**src/rtl/dtcm_arbiter.sv**
```systemverilog
`default_nettype none
// ============================================================================
//  Module      : dtcm_arbiter
//  Description : Two-port arbiter and access sequencer for the single-port
//                data TCM (1024x32, byte write enables, 1-cycle read).
//                The core port has fixed priority over the external port,
//                except when the external port has been refused MAX_WAIT
//                cycles in a row. The core side gets store lane steering,
//                load extraction with sign/zero extension, and
//                misalignment detection.
//  Revision    : 1.0 - initial release
// ============================================================================
module dtcm_arbiter #(
    parameter int unsigned MAX_WAIT = 4
) (
    input  logic        clk,
    input  logic        rst_n,
    // core load/store port
    input  logic        core_req,
    input  logic        core_we,
    input  logic [31:0] core_addr,
    input  logic [1:0]  core_size,
    input  logic        core_uns,
    input  logic [31:0] core_wdata,
    output logic        core_gnt,
    output logic        core_err,
    output logic        core_rvalid,
    output logic [31:0] core_rdata,
    // external port
    input  logic        ext_req,
    input  logic        ext_we,
    input  logic [31:0] ext_addr,
    input  logic [3:0]  ext_be,
    input  logic [31:0] ext_wdata,
    output logic        ext_gnt,
    output logic        ext_rvalid,
    output logic [31:0] ext_rdata,
    // TCM macro
    output logic [31:0] tcm_addr,
    output logic [3:0]  tcm_wen,
    output logic [31:0] tcm_wdata,
    input  logic [31:0] tcm_rdata
);

    localparam int unsigned   CNT_W      = 4;
    localparam logic [CNT_W-1:0] WAIT_LIMIT = CNT_W'(MAX_WAIT);
    localparam logic [1:0]    SIZE_BYTE  = 2'd0;
    localparam logic [1:0]    SIZE_HALF  = 2'd1;
    localparam logic          OWNER_CORE = 1'b0;
    localparam logic          OWNER_EXT  = 1'b1;

    logic [CNT_W-1:0] wait_cnt_q, wait_cnt_d;
    logic             rd_pend_q, rd_pend_d;
    logic             rd_owner_q, rd_owner_d;
    logic [1:0]       lane_q, lane_d;
    logic [1:0]       size_q, size_d;
    logic             uns_q, uns_d;
    logic [31:0]      addr_hold_q, addr_hold_d;

    logic             ext_pri;
    logic             core_mis;
    logic [3:0]       core_wen_steer;
    logic [31:0]      core_wdata_steer;
    logic [31:0]      rd_shifted;
    logic [31:0]      core_rdata_ext;

    // Word address within the TCM ignores the byte-lane bits of the ext port.
    logic             unused_ext_lsb;
    assign unused_ext_lsb = ^ext_addr[1:0];

    // Same-cycle grant: core wins unless the ext port has waited long enough.
    // Grants are held off while reset is asserted so every output reads 0.
    assign ext_pri  = (wait_cnt_q == WAIT_LIMIT);
    assign core_gnt = rst_n & core_req & ~(ext_req & ext_pri);
    assign ext_gnt  = rst_n & ext_req & ~(core_req & ~ext_pri);

    // Misalignment: half needs a[0]=0, word (and reserved size) needs a[1:0]=0.
    always_comb begin
        core_mis = 1'b0;
        case (core_size)
            SIZE_BYTE: core_mis = 1'b0;
            SIZE_HALF: core_mis = core_addr[0];
            default:   core_mis = (core_addr[1:0] != 2'b00);
        endcase
    end
    assign core_err = core_gnt & core_mis;

    // Core store lane steering: replicate the LSB-justified data across lanes.
    always_comb begin
        core_wen_steer   = 4'b1111;
        core_wdata_steer = core_wdata;
        case (core_size)
            SIZE_BYTE: begin
                core_wen_steer   = 4'b0001 << core_addr[1:0];
                core_wdata_steer = {4{core_wdata[7:0]}};
            end
            SIZE_HALF: begin
                core_wen_steer   = core_addr[1] ? 4'b1100 : 4'b0011;
                core_wdata_steer = {2{core_wdata[15:0]}};
            end
            default: begin
                core_wen_steer   = 4'b1111;
                core_wdata_steer = core_wdata;
            end
        endcase
    end

    // TCM drive mux; the address holds its last granted value when idle.
    always_comb begin
        tcm_addr  = addr_hold_q;
        tcm_wen   = 4'b0000;
        tcm_wdata = 32'h0;
        if (core_gnt) begin
            tcm_addr  = {core_addr[31:2], 2'b00};
            tcm_wdata = core_wdata_steer;
            tcm_wen   = (core_we && !core_mis) ? core_wen_steer : 4'b0000;
        end else if (ext_gnt) begin
            tcm_addr  = {ext_addr[31:2], 2'b00};
            tcm_wdata = ext_wdata;
            tcm_wen   = ext_we ? ext_be : 4'b0000;
        end
        addr_hold_d = tcm_addr;
    end

    // Next-state for the read pipeline and the starvation counter.
    always_comb begin
        rd_pend_d  = (core_gnt && !core_we && !core_mis) || (ext_gnt && !ext_we);
        rd_owner_d = rd_owner_q;
        lane_d     = lane_q;
        size_d     = size_q;
        uns_d      = uns_q;
        if (rd_pend_d) begin
            rd_owner_d = core_gnt ? OWNER_CORE : OWNER_EXT;
            lane_d     = core_addr[1:0];
            size_d     = core_size;
            uns_d      = core_uns;
        end

        wait_cnt_d = wait_cnt_q;
        if (!ext_req || ext_gnt) begin
            wait_cnt_d = '0;
        end else if (wait_cnt_q != WAIT_LIMIT) begin
            wait_cnt_d = wait_cnt_q + 1'b1;
        end
    end

    // State registers; an asserted reset drops any read still in flight.
    always_ff @(posedge clk or negedge rst_n) begin
        if (!rst_n) begin
            wait_cnt_q  <= '0;
            rd_pend_q   <= 1'b0;
            rd_owner_q  <= OWNER_CORE;
            lane_q      <= 2'b00;
            size_q      <= 2'b00;
            uns_q       <= 1'b0;
            addr_hold_q <= 32'h0;
        end else begin
            wait_cnt_q  <= wait_cnt_d;
            rd_pend_q   <= rd_pend_d;
            rd_owner_q  <= rd_owner_d;
            lane_q      <= lane_d;
            size_q      <= size_d;
            uns_q       <= uns_d;
            addr_hold_q <= addr_hold_d;
        end
    end

    assign core_rvalid = rd_pend_q & (rd_owner_q == OWNER_CORE);
    assign ext_rvalid  = rd_pend_q & (rd_owner_q == OWNER_EXT);

    // Load extraction: shift the addressed lane down, then extend by size.
    assign rd_shifted = tcm_rdata >> {lane_q, 3'b000};
    always_comb begin
        core_rdata_ext = tcm_rdata;
        case (size_q)
            SIZE_BYTE: core_rdata_ext = uns_q ? {24'h0, rd_shifted[7:0]}
                                              : {{24{rd_shifted[7]}}, rd_shifted[7:0]};
            SIZE_HALF: core_rdata_ext = uns_q ? {16'h0, rd_shifted[15:0]}
                                              : {{16{rd_shifted[15]}}, rd_shifted[15:0]};
            default:   core_rdata_ext = tcm_rdata;
        endcase
    end

    assign core_rdata = core_rvalid ? core_rdata_ext : 32'h0;
    assign ext_rdata  = ext_rvalid ? tcm_rdata : 32'h0;

endmodule
`default_nettype wire

```
**config.mk**
```make
export PLATFORM = ihp-sg13g2
export DESIGN_NAME = dtcm_arbiter
export DESIGN_NICKNAME = d
export VERILOG_FILES = /design/src/rtl/dtcm_arbiter.sv
export SDC_FILE = /design/constraint.sdc
export NUM_CORES = 1
export LEC_CHECK = 0
export ABC_AREA = 1
export BUFFER_PORTS_ARGS = -buffer_cell sg13g2_buf_2
export CORE_MARGIN = 22
export CORE_UTILIZATION = 46
export CTS_CLUSTER_DIAMETER = 50
export DETAILED_ROUTE_END_ITERATION = 10
export HOLD_SLACK_MARGIN = 0.02
export PLACE_DENSITY = 0.83
export SLEW_MARGIN = 20
export SYNTH_ARGS = -nofsm -noshare
export SYNTH_HDL_FRONTEND = slang
export SYNTH_SLANG_ARGS = --single-unit
```
**constraint.sdc**
```tcl
create_clock -name clk -period 1.9 [get_ports clk]
set_clock_uncertainty 0.15 [all_clocks]
set_input_delay 0.57 -clock clk [delete_from_list [all_inputs] [get_ports clk]]
set_output_delay 0.57 -clock clk [all_outputs]
set_load 0.03 [all_outputs]
```
* After elaboration in Yosys (flattened, before gate mapping)
Index checks and enable logic that the tools add are counted.
** Word-level totals
- Memory bits (writable) :: 0
- Bits of input ports :: 173
- Register bits after elaboration :: 43
- Memories kept :: 0
- Latch bits :: 0
- Memory bits (read-only) :: 0
- Word-level logic and storage cells :: 61
** Operators by class
- Multipliers :: 0
- Div/mod/pow operators :: 0
- Mux-type cells :: 20
- Eq/ne operators :: 4
- Bitwise operators :: 13
- Magnitude comparators :: 0
- Shift operators :: 2
- Add/subtract/negate cells :: 1
- Reduce and logical (&&, ||, !) cells :: 14
** Operator list (number)
- 32-bit 2-to-1 mux :: 8
- 32-bit one-hot mux with 2 select lines :: 2
- 32-bit by 5-bit right shift with 16-bit output :: 1
- 4-bit 2-to-1 mux :: 7
- 1-bit bitwise AND :: 9
- 4-bit one-hot mux with 2 select lines :: 1
- 4-bit by 1-bit adder with 4-bit output (second input constant) :: 1
- 2-bit by 1-bit == test with 1-bit output (second input constant) :: 2
- 4-bit by 3-bit == test with 1-bit output (second input constant) :: 1
- 1-bit logical AND :: 4
- 1-bit logical NOT :: 4
- 2-bit logical NOT :: 2
- 4-bit by 3-bit inequality test with 1-bit output (second input constant) :: 1
- 1-bit inverter :: 4
- 2-bit nonzero test :: 2
- 1-bit by 2-bit left shift with 4-bit output (first input constant) :: 1
- 1-bit logical OR :: 2
- 1-bit one-hot mux with 2 select lines :: 1
- 1-bit 2-to-1 mux :: 1

* Logic depth before layout (Yosys ltp)
Gate-level depths: netlist of run 1.
- Depth after elaboration :: 7
- Gate-level depth with buffers :: 10

* Worst setup path before layout of run 1
No wires, ideal clock.
- Kind :: input to output
- Start point :: input port ext_req
- End point :: output port tcm_wen[0]
- Stages on the path :: 7
- Required time :: 1.180 ns
- Arrival :: 1.335 ns
- Path slack :: -0.155 ns
- Path buffers :: 2
- Path through :: buf_4 inv_1 nor2_1 nor2_1 buf_4 nand3_1 o21ai_1
** On the way
- Longest elaborated chain between the ends :: 4
** Ends and longest elaborated chain
- from (decl) :: line 30 : input logic ext_req,
- 1-bit bitwise AND (on tied branches) :: line 75, 74
- 1-bit bitwise AND or 1-bit inverter (tied branches) :: line 75, 74
- 4-bit 2-to-1 mux or 1-bit bitwise AND (tied branches) :: line 117, 74
- 4-bit 2-to-1 mux (*) :: line 113 : if (core_gnt) begin
- to (decl) :: line 40 : output logic [3:0] tcm_wen,
Mark *: on every way between the ends. The rest lies on a longest branch, timed or not.

* Worst setup path in the final report of run 1
- Start point :: register wait_cnt_q[2]
- End point :: output port tcm_addr[28]
** On the way
- Longest elaborated chain between the ends :: 7
** Ends and longest elaborated chain
- from (decl) :: line 52 : logic [CNT_W-1:0] wait_cnt_q, wait_cnt_d;
- from (signal assigned) :: line 158 : wait_cnt_q <= wait_cnt_d;
- 4-bit by 3-bit == test with 1-bit output (*) :: line 73 : assign ext_pri = (wait_cnt_q == WAIT_LIMIT);
- 1-bit inverter :: line 75 : assign ext_gnt = rst_n & ext_req & ~(core_req & ~ext_pri);
- 1-bit bitwise AND :: line 75
- 1-bit inverter :: line 75
- 1-bit bitwise AND :: line 75
- 32-bit 2-to-1 mux :: line 117 : end else if (ext_gnt) begin
- 32-bit 2-to-1 mux (*) :: line 113
- to (decl) :: line 39 : output logic [31:0] tcm_addr,
Marked as above.

==> run metrics, run 1 <==
H-tree depth=3; Post-Route WL=36600 µm; Tot GR Track Use=0.140; simple-gate share of the synthesized area=0.426; post-synthesis compound-gate area fraction=0.150; worst relative slew slack=0.900; setup slack at placement=-0.266 ns; initial DRC count=725; WP buf/inv=5; max-fanout violation count=0; crit-path cells=inv_2 > nor2_2 > nand2_2 > nand2_2 > buf_1 > buf_8 > buf_2 > nand4_1 > nand3_1 > nand2_2 > buf_8; Avg Vias per Cell=6.05; Mapped Avg Cell Area=10.8 µm²; Worst path max stage delay=0.20 ns; CP required=1.18 ns; maximum vdd drop=8.96 mV; max-cap violations=0; Max Slew Vio Count=0; die area=30200 µm²; grt ovf=0; CTS tree=done; Setup Crit Path Kind=flip-flop to primary output; antenna violations before repair=0; Final Hold Fails=0; status=complete, but fails checks; Unique masters post-synth=26; final setup margin=-0.344 ns; number of standard cells after synthesis=717; Static Leak=between 300 and 400 nW; post-route clock period utilization=1.18; main combinational cell family by area after synthesis=simple AND/OR/NAND/NOR gates; P per Cell Area=257 nW/µm²; Worst EP arrival=1.52 ns; YS warnings=1; HP Class=flip-flop to flip-flop; Hold WS=~0.13 ns; layout cell share with drive strength beyond 1=0.438; nets=1356; Skew-Pair Late Insertion Delay=0.22 ns; worst setup path startpoint=wait_cnt_q[2]$_DFFE_PN0P_; CP delay by family, top=simple AND/OR/NAND/NOR gates; Post-Syn Area=a little under 8000 µm²; CP max-delay cell=dfrbpq_2; XOR/XNOR Fraction of Synth Area=0.00187; Diodes inserted=0; Tmin final=2.24 ns; die width=174 µm; TNS Setup=-21.55 ns; Core Area=16700 µm²; clk sinks=43; Max clock buf depth=2; reg2reg start=wait_cnt_q[2]$_DFFE_PN0P_; Area growth, synth to finish=82.5%; number of remaining DRC errors=0; final setup fails=95; Main synth FF type=dfrbpq_1; Critical Path Start Type=flip-flop; Routed Antenna Nets=0; Wirelength per Cell=30.9 µm; Port Buf Inserts=307; CTS Buf Count=9; routed via count=7172; FMAX=between 400 and 500 MHz; sequential area share after synthesis=0.271; Total Power=roughly 3.6 mW; vias in the first global route=6379; Die Span Y=174 µm; failing checks=setup timing; IO Pins=310; Worst-Margin Slew=0.251 ns; worst-path fanout max=8; initial core utilization=0.466; n_taps=0; Worst-path clk slew=0.04 ns; first-pass GRT wire length=between 40000 and 50000 µm; synthesis-stage register bit count=43; multiplexer area fraction after synthesis=0; largest net degree at the start of global routing=9; Critical Path End Type=primary output; CTS root buffer=buf_4; global placement routability congestion=0.635; most frequent CP cell=nand2_2; HP Start=wait_cnt_q[0]$_DFFE_PN0P_; DRT Pass-1 Iters=5; Detailed Place HPWL=23700 µm; syn_nets=890; num rows=34; RSZ-0062 raised after global routing=yes
==> through the flow <==
step / utilization / cells / cell area (µm²)
2_1_floorplan: - / 717 / 8050
3_3_place_gp: 0.704 / 1119 / 11700
3_5_place_dp: 0.704 / 1119 / 11700
4_1_cts: 0.817 / 1169 / 13600
5_1_grt: 0.851 / 1186 / 14200
6_report: 0.851 / 1186 / 14200
==> worst paths after layout <==
kind	endpoint	slack [ns]	cells after the start
min reg2reg	wait_cnt_q[0]$_DFFE_PN0P_	0.13	1
min in group asynchronous	addr_hold_q[7]$_DFF_PN0_	0.60	3
max in group asynchronous	uns_q$_DFFE_PN0P_	0.62	4
max reg2reg	lane_q[1]$_DFFE_PN0P_	0.25	12
min	wait_cnt_q[0]$_DFFE_PN0P_	0.13	1
max	tcm_addr[28]	-0.34	11
==> report_power, final <==
part,switching (mW),internal [mW]
logic,0.948,0.869
clock network,0.226,0.183
registers,0.0491,1.36
total,1.22,2.42
==> worst register-to-register path: stages (launching register included) <==
cell	delay, ns
dfrbpq_2	0.20
inv_2	0.03
nor2_2	0.06
nand2_2	0.11
nand2_2	0.08
buf_1	0.10
buf_8	0.09
buf_2	0.13
nand4_1	0.17
buf_2	0.13
nand2_2	0.07
nand2_1	0.12
nand2_1	0.08
==> cell families (layout without fill, tap and decap cells) <==
family                    after synthesis  after routing
AOI/OAI and AO/OA                     123            123
xor gates and xnor gates                1              1
buffers and inverters                 159            628
DFF                                    43             43
and+or+nand+nor                       391            391
==> placed cells by master (no fill, tap or decap) <==
master    instances
nand4_1          31
inv_2             2
and3_2            1
buf_8            88
nor2b_1          11
dfrbpq_1         39
inv_1           102
buf_2           263
nor2_2           10
nand2_1         116
a21oi_2          12
a22oi_1          11
a21oi_1          33
nor2b_2          33
xor2_1            1
buf_16           19
nand3_1          53
nor2_1           39
buf_4            19
nand2_2          62
dfrbpq_2          4
nor3_1            3
inv_4             1
and3_1            1
nand2b_1         31
inv_16            1
a221oi_1          5
o21ai_1          62
inv_8             5
buf_1           128
==> registers in the layout (all words and copies together), names as in the netlist <==
| signal | flops |
|---|---|
| rd_owner_q | 1 |
| wait_cnt_q | 4 |
| uns_q | 1 |
| lane_q | 2 |
| size_q | 2 |
| addr_hold_q | 32 |
| rd_pend_q | 1 |
==> repair_timing <==
| action | CTS | global route |
|---|---|---|
| pin swaps | 13 | 17 |
| hold buffers | 0 | 0 |
| setup buffers | 37 | 27 |
| gates resized for setup | 194 | 68 |
| setup endpoints to repair | 101 | 115 |
==> cell usage after synthesis, types with 2 or more instances <==
master    instances  share of area
buf_8             4          0.012
o21ai_1          62          0.072
buf_4             7          0.013
nand4_1          31          0.043
inv_1           102          0.072
a21oi_1          44          0.051
nand2_1         172           0.16
buf_2            12          0.014
and3_1            2         0.0033
inv_4             3         0.0042
a22oi_1          11          0.015
nor3_1            3         0.0035
nor2_2            4         0.0056
nor2b_1          24          0.028
nand3_1          53          0.062
nor2_1           45          0.042
nand2b_1         31          0.036
nor2b_2          20          0.033
nand2_2           6         0.0084
dfrbpq_1         43           0.27
buf_1            29          0.027
a221oi_1          5         0.0093
==> layout make-up <==
cell class                 instances  area, µm²
timing repair buffer             508       6400
fill                             527       2490
multi-input combinational        515       4820
sequential                        43       2110
clock buffer                       9        131
clock inverter                     5       27.2
inverter                         106        679
==> layer usage <==
metal,global-route usage,wire length [µm],vias to the layer above
Metal5,0.00231,198,-
Metal4,0.00403,3880,14
Metal3,0.209,14800,607
Metal2,0.365,17700,3301
Metal1,-,-,3250
Power figures use the tool's default switching activity.
==> run 2, diff against run 1 <==
--- a/config.mk
+++ b/config.mk
@@ -12,7 +12,7 @@
 export CTS_CLUSTER_DIAMETER = 50
 export DETAILED_ROUTE_END_ITERATION = 10
 export HOLD_SLACK_MARGIN = 0.02
-export PLACE_DENSITY = 0.83
+export PLACE_DENSITY = 0.95
 export SLEW_MARGIN = 20
 export SYNTH_ARGS = -nofsm -noshare
 export SYNTH_HDL_FRONTEND = slang
==> run metrics, run 2 (synthesis gave the netlist of run 1 again) <==
status=complete, but fails checks; failing checks=setup timing; Largest Register=addr_hold_q; HP Class=flip-flop to flip-flop; Static Leak=353 nW (+1.3%); grt ovf=0 (unchanged); Final Hold Fails=0 (unchanged); Worst EP arrival=1.60 ns (+0.08 ns); register area=2110 µm² (unchanged); n_taps=0 (unchanged); final setup margin=-0.423 ns (-0.0785 ns); Worst-path clk slew=0.05 ns (about the same); RSZ-0062 raised after global routing=yes; worst setup path startpoint=wait_cnt_q[1]$_DFFE_PN0P_; Worst path max stage delay=0.20 ns (about the same); Die Span Y=174 µm (unchanged); Wirelength per Cell=34.8 µm (+13%); # fillers=498 (-5.5%); CTS root buffer=buf_4; Hold WS=0.147 ns (+0.0202 ns); Routed Antenna Nets=0 (unchanged); routed via count=7812 (+8.9%); Max clock buf depth=2 (unchanged); Critical Path End Type=primary output; Max Slew Vio Count=0 (unchanged); Avg Vias per Cell=6.54 (+8.1%); layout cell share with drive strength beyond 1=0.428 (-0.0108); Critical Path Start Type=flip-flop; CP required=1.18 ns (about the same); max reg flops=32 (unchanged); Metal2 GRT Util=0.411 (+0.0465); Skew-Pair Late Insertion Delay=0.25 ns (+0.03 ns); Tot GR Track Use=0.153 (+0.0126); Stages on worst setup path=10 (-1); Tmin final=2.32 ns (+0.0785 ns); grt Metal3 use=0.208 (-0.000341); vias in the first global route=6474 (+1.5%); worst relative slew slack=0.906 (+0.00633); CTS tree=done; nets=1365 (+0.66%); most frequent cells in the layout=259 x buf_2, 133 x buf_1, 130 x nand2_1; Worst-Margin Slew=0.235 ns (-0.0159 ns); num rows=34 (unchanged); crit path to=tcm_addr[21]; H-tree depth=3 (unchanged); number of remaining DRC errors=0 (unchanged); multi-input logic area=4780 µm² (-0.90%); Post-Route WL=41600 µm (+14%); crit-path cells=nor2_2 > nand2_2 > nand2_2 > nand3_1 > buf_8 > buf_8 > nand2b_1 > nand3_1 > nand2_2 > buf_8; largest net degree at the start of global routing=9 (unchanged); Metal4 usage=0.0191 (+0.0151); Setup Crit Path Kind=flip-flop to primary output; worst-path fanout max=6 (-2); GRT busiest layer=Metal2; reg2reg start=wait_cnt_q[2]$_DFFE_PN0P_; WP buf/inv=3 (-2); Port Buf Inserts=307 (unchanged); Detailed Place HPWL=24500 µm (+3.3%); most common cell after layout, fill and taps aside=buf_2; Core Area=16700 µm² (unchanged); CP max-delay cell=dfrbpq_1; initial DRC count=1036 (+43%); global placement routability congestion=0.643 (+1.2%); P per Cell Area=262 nW/µm² (+2.1%); Reg2Reg Depth=26 (+14); Largest regs=addr_hold_q x32, wait_cnt_q x4; HP Start=wait_cnt_q[0]$_DFFE_PN0P_; maximum vdd drop=3.89 mV (-57%); initial core utilization=0.466 (unchanged); reg2reg end=wait_cnt_q[2]$_DFFE_PN0P_; max-fanout violation count=0 (unchanged); Diodes inserted=0 (unchanged); FMAX=430 MHz (-3.4%); IO Pins=310 (unchanged); clk sinks=43 (unchanged); die area=30200 µm² (unchanged); CP delay by family, top=simple AND/OR/NAND/NOR gates; final setup fails=99 (+4.2%); CTS Buf Count=9 (unchanged); Area growth, synth to finish=82.7%; max-cap violations=0 (unchanged); post-route clock period utilization=1.22 (+0.0413); setup slack at placement=-0.299 ns (-0.0328 ns); DRT Pass-1 Iters=5 (unchanged); antenna violations before repair=0 (unchanged); die width=174 µm (unchanged); R2R setup slack=-0.38 ns (-0.63 ns); first-pass GRT wire length=51000 µm (+6.7%)
[run 2: changes by cell type in the layout (fill, tap and decap cells not counted), sizes merged]
cell,delta
buf,+9
[run 2: per-layer routing]
layer / up-vias / wire length [µm]
Metal1: 3280 / -
Metal2: 3584 / 17800
Metal4: 37 / 7790
Metal3: 911 / 15600
Metal5: - / 391
[run 2: through the flow]
stage | total power, mW | util | instances | instance area, µm² | setup TNS, ns
3_3_place_gp | 2.69 | 0.700 | 1108 | 11700 | -15.79
4_1_cts | 3.40 | 0.805 | 1146 | 13400 | -12.29
3_5_place_dp | 2.74 | 0.701 | 1110 | 11700 | -19.07
6_report | 3.72 | 0.852 | 1195 | 14200 | -23.36
5_1_grt | 3.83 | 0.852 | 1195 | 14200 | -31.71
2_1_floorplan | 2.22 | - | 717 | 8050 | -3.53
[run 2: how the worst min path moves through the flow]
stage / end / slack [ns] / cells after the start
floorplan: wait_cnt_q[0]$_DFFE_PN0P_ / 0.11 / 1
global placement: addr_hold_q[0]$_DFF_PN0_ / 0.12 / 1
detailed placement: wait_cnt_q[0]$_DFFE_PN0P_ / 0.13 / 1
CTS: wait_cnt_q[0]$_DFFE_PN0P_ / 0.12 / 1
global route: wait_cnt_q[0]$_DFFE_PN0P_ / 0.16 / 1
finish: wait_cnt_q[0]$_DFFE_PN0P_ / 0.15 / 1
[run 2: power by group]
group | switching [mW] | internal [mW]
sequential | 0.0530 | 1.36
clock | 0.255 | 0.183
combinational | 0.985 | 0.881
total | 1.29 | 2.43
[run 2: final cells by class]
class	instances	share of cell area
Multi-Input combinational cell	515	0.337
Clock inverter	5	0.00192
Sequential cell	43	0.149
Inverter	106	0.0468
Clock buffer	9	0.00921
Timing Repair Buffer	517	0.456
[run 2: repair_timing]
item	4_1_cts	5_1_grt
setup buffers	24	51
pin swaps	34	23
hold buffers	0	0
resized for setup	190	59
gates cloned	0	0
hold endpoints to repair	0	0
setup endpoints to repair	103	104
[run 2: worst reg2reg max path, stage by stage (launching register included)]
cell and delay (ns):
dfrbpq_2 0.20, inv_2 0.04, buf_1 0.07, buf_1 0.06, buf_1 0.07, buf_1 0.08, buf_1 0.07, buf_1 0.07
buf_1 0.06, buf_1 0.06, buf_1 0.06, buf_1 0.07, buf_1 0.06, buf_1 0.07, buf_1 0.07, buf_1 0.08
buf_1 0.08, buf_1 0.08, buf_1 0.09, buf_1 0.08, buf_1 0.07, buf_1 0.07, buf_1 0.07, buf_1 0.08
buf_1 0.08, buf_1 0.08, a21oi_1 0.05
==> run 3, diff against run 2 <==
==> constraint.sdc (replaced) <==
create_clock -name clk -period 2.2 [get_ports clk]
set_clock_uncertainty 0.15 [all_clocks]
set_input_delay 0.66 -clock clk [delete_from_list [all_inputs] [get_ports clk]]
set_output_delay 0.66 -clock clk [all_outputs]
set_load 0.03 [all_outputs]
==> run metrics, run 3 (synthesis gave the netlist of run 1 again) <==
final setup margin=-0.248 ns (+0.175 ns); Total Power=3.05 mW (-18%); vias in the first global route=6151 (-5.0%); clock share of power=0.120 (+0.002); Sequential Power Share=0.398 (+0.017); HP Class=flip-flop to flip-flop; maximum vdd drop=5.72 mV (+47%); Max clock buf depth=2 (unchanged); Largest Register=addr_hold_q; antenna violations before repair=0 (unchanged); worst relative slew slack=0.897 (-0.00959); Static Leak=389 nW (+10%); CTS root buffer=buf_4; Avg Vias per Cell=6.57 (+0.56%); Port Buf Inserts=307 (unchanged); layout cell share with drive strength beyond 1=0.411 (-0.0164); CP required=1.39 ns (+0.21 ns); Max Slew Vio Count=0 (unchanged); Setup Crit Path Kind=input port to primary output; internal cell power=2.00 mW (-18%); Final Hold Fails=0 (unchanged); Worst-Margin Slew=0.259 ns (+0.0241 ns); nets=1308 (-4.2%); worst-path fanout max=6 (unchanged); final setup fails=92 (-7.1%); first-pass GRT wire length=46500 µm (-8.8%); WL Metal2=16700 µm (-6.5%); routed via count=7481 (-4.2%); sw power=1.05 mW (-19%); Worst EP arrival=1.64 ns (+0.04 ns); DR WL Metal4=5840 µm (-25%); clk sinks=43 (unchanged); Largest regs=addr_hold_q x32, wait_cnt_q x4; most frequent cells in the layout=274 x buf_2, 137 x nand2_1, 104 x inv_1; Wirelength per Cell=33.5 µm (-3.5%); Placed Area=11400 µm² (-2.3%); max-cap violations=0 (unchanged); Hold WS=0.152 ns (+0.00486 ns); CTS Buf Count=9 (unchanged); CP delay by family, top=simple AND/OR/NAND/NOR gates; largest net degree at the start of global routing=9 (unchanged); CTS tree=done; crit-path cells=buf_16 > nand2_2 > buf_2 > buf_2 > nand4_1 > nand3_1 > nand2_2 > buf_8; Worst path max stage delay=0.20 ns (about the same); hold path depth=1 (unchanged); Post-Route WL=38200 µm (-8.1%); FMAX=408 MHz; DRT Pass-1 Iters=5 (unchanged); Area growth, synth to finish=68.7%; Stages on worst setup path=8 (-2); Critical Path End Type=primary output; max reg flops=32 (unchanged); IO Pins=310 (unchanged); most common cell after layout, fill and taps aside=buf_2; Worst-path clk slew=0.04 ns (about the same); n_taps=0 (unchanged); Core Area=16700 µm² (unchanged); initial DRC count=809 (-22%); RSZ-0062 raised after global routing=yes; Die Span Y=174 µm (unchanged); grt ovf=0 (unchanged); Critical Path Start Type=input port; Detailed Place HPWL=24300 µm (-0.76%); H-tree depth=3 (unchanged); max-fanout violation count=0 (unchanged); Reg2Reg Depth=13 (-50%); P per Cell Area=233 nW/µm² (-11%); number of remaining DRC errors=0 (unchanged); post-route clock period utilization=1.11; final instance area=13100 µm² (-7.6%); Diodes inserted=0 (unchanged); WP buf/inv=4 (+1); Skew-Pair Late Insertion Delay=0.24 ns (about the same); # fillers=603 (+21%); Net Sw Frac=0.343 (-0.00419); Routed Antenna Nets=0 (unchanged); Tmin final=2.45 ns; num rows=34 (unchanged); status=complete, but fails checks; failing checks=setup timing; global placement routability congestion=0.641 (-0.31%); CP max-delay cell=nand4_1; Metal3 WL=15400 µm (-1.0%); initial core utilization=0.466 (unchanged); die width=174 µm (unchanged); die area=30200 µm² (unchanged); Tot GR Track Use=0.138 (-0.0151); cts hold-fix bufs=0 (unchanged); logic gate share of total power=0.482 (-0.020)
-- run 3: cell types whose count changed in the layout (fill, tap and decap cells not counted), sizes merged --
cell,before,now
buf,526,469
-- run 3: per-layer routing --
| metal | part of all wire | GRT usage |
|---|---|---|
| Metal5 | 0.0074 | 0 |
| Metal4 | 0.15 | 0.0182 |
| Metal3 | 0.40 | 0.206 |
| Metal2 | 0.44 | 0.345 |
-- run 3: cell type report --
cell class | count | area, µm² | area share
inverter | 106 | 640 | 0.0489
timing repair buffer | 460 | 5510 | 0.421
multi-input combinational | 515 | 4680 | 0.357
clock inverter | 5 | 27.2 | 0.00208
clock buffer | 9 | 131 | 0.00997
sequential | 43 | 2110 | 0.161
-- run 3: what timing repair did --
| action | in CTS | in global routing |
|---|---|---|
| resized for setup | 96 | 103 |
| pin swaps | 21 | 22 |
| endpoints found under the setup margin | 89 | 96 |
| setup buffers | 8 | 22 |
-- run 3: power by group through the flow --
stage	clock [mW]	sequential, mW	combinational (mW)
6_report	0.365	1.21	1.47
3_3_place_gp	0	1.22	1.07
5_1_grt	0.392	1.22	1.54
2_1_floorplan	0	1.21	0.677
4_1_cts	0.340	1.21	1.22
3_5_place_dp	0	1.22	1.11
-- run 3: worst paths after layout --
check,endpoint,slack [ns],startpoint
worst max register to register,addr_hold_q[23]$_DFF_PN0_,0.51,wait_cnt_q[2]$_DFFE_PN0P_
worst min-delay path,wait_cnt_q[0]$_DFFE_PN0P_,0.15,wait_cnt_q[0]$_DFFE_PN0P_
worst max-delay path,tcm_addr[18],-0.25,core_req
min in group asynchronous,addr_hold_q[20]$_DFF_PN0_,0.61,rst_n
max in group asynchronous,addr_hold_q[15]$_DFF_PN0_,0.93,rst_n
worst min register to register,wait_cnt_q[0]$_DFFE_PN0P_,0.15,wait_cnt_q[0]$_DFFE_PN0P_
-- run 3: stage by stage --
step	util	setup TNS [ns]	cells	setup WS (ns)
final	0.786	-8.90	1138	-0.248
after floorplan	-	-0.0212	717	-0.00577
after detailed placement	0.685	-8.00	1095	-0.162
after global placement	0.685	-5.18	1095	-0.103
after CTS	0.738	-1.66	1117	-0.0582
after global routing	0.786	-13.54	1138	-0.267
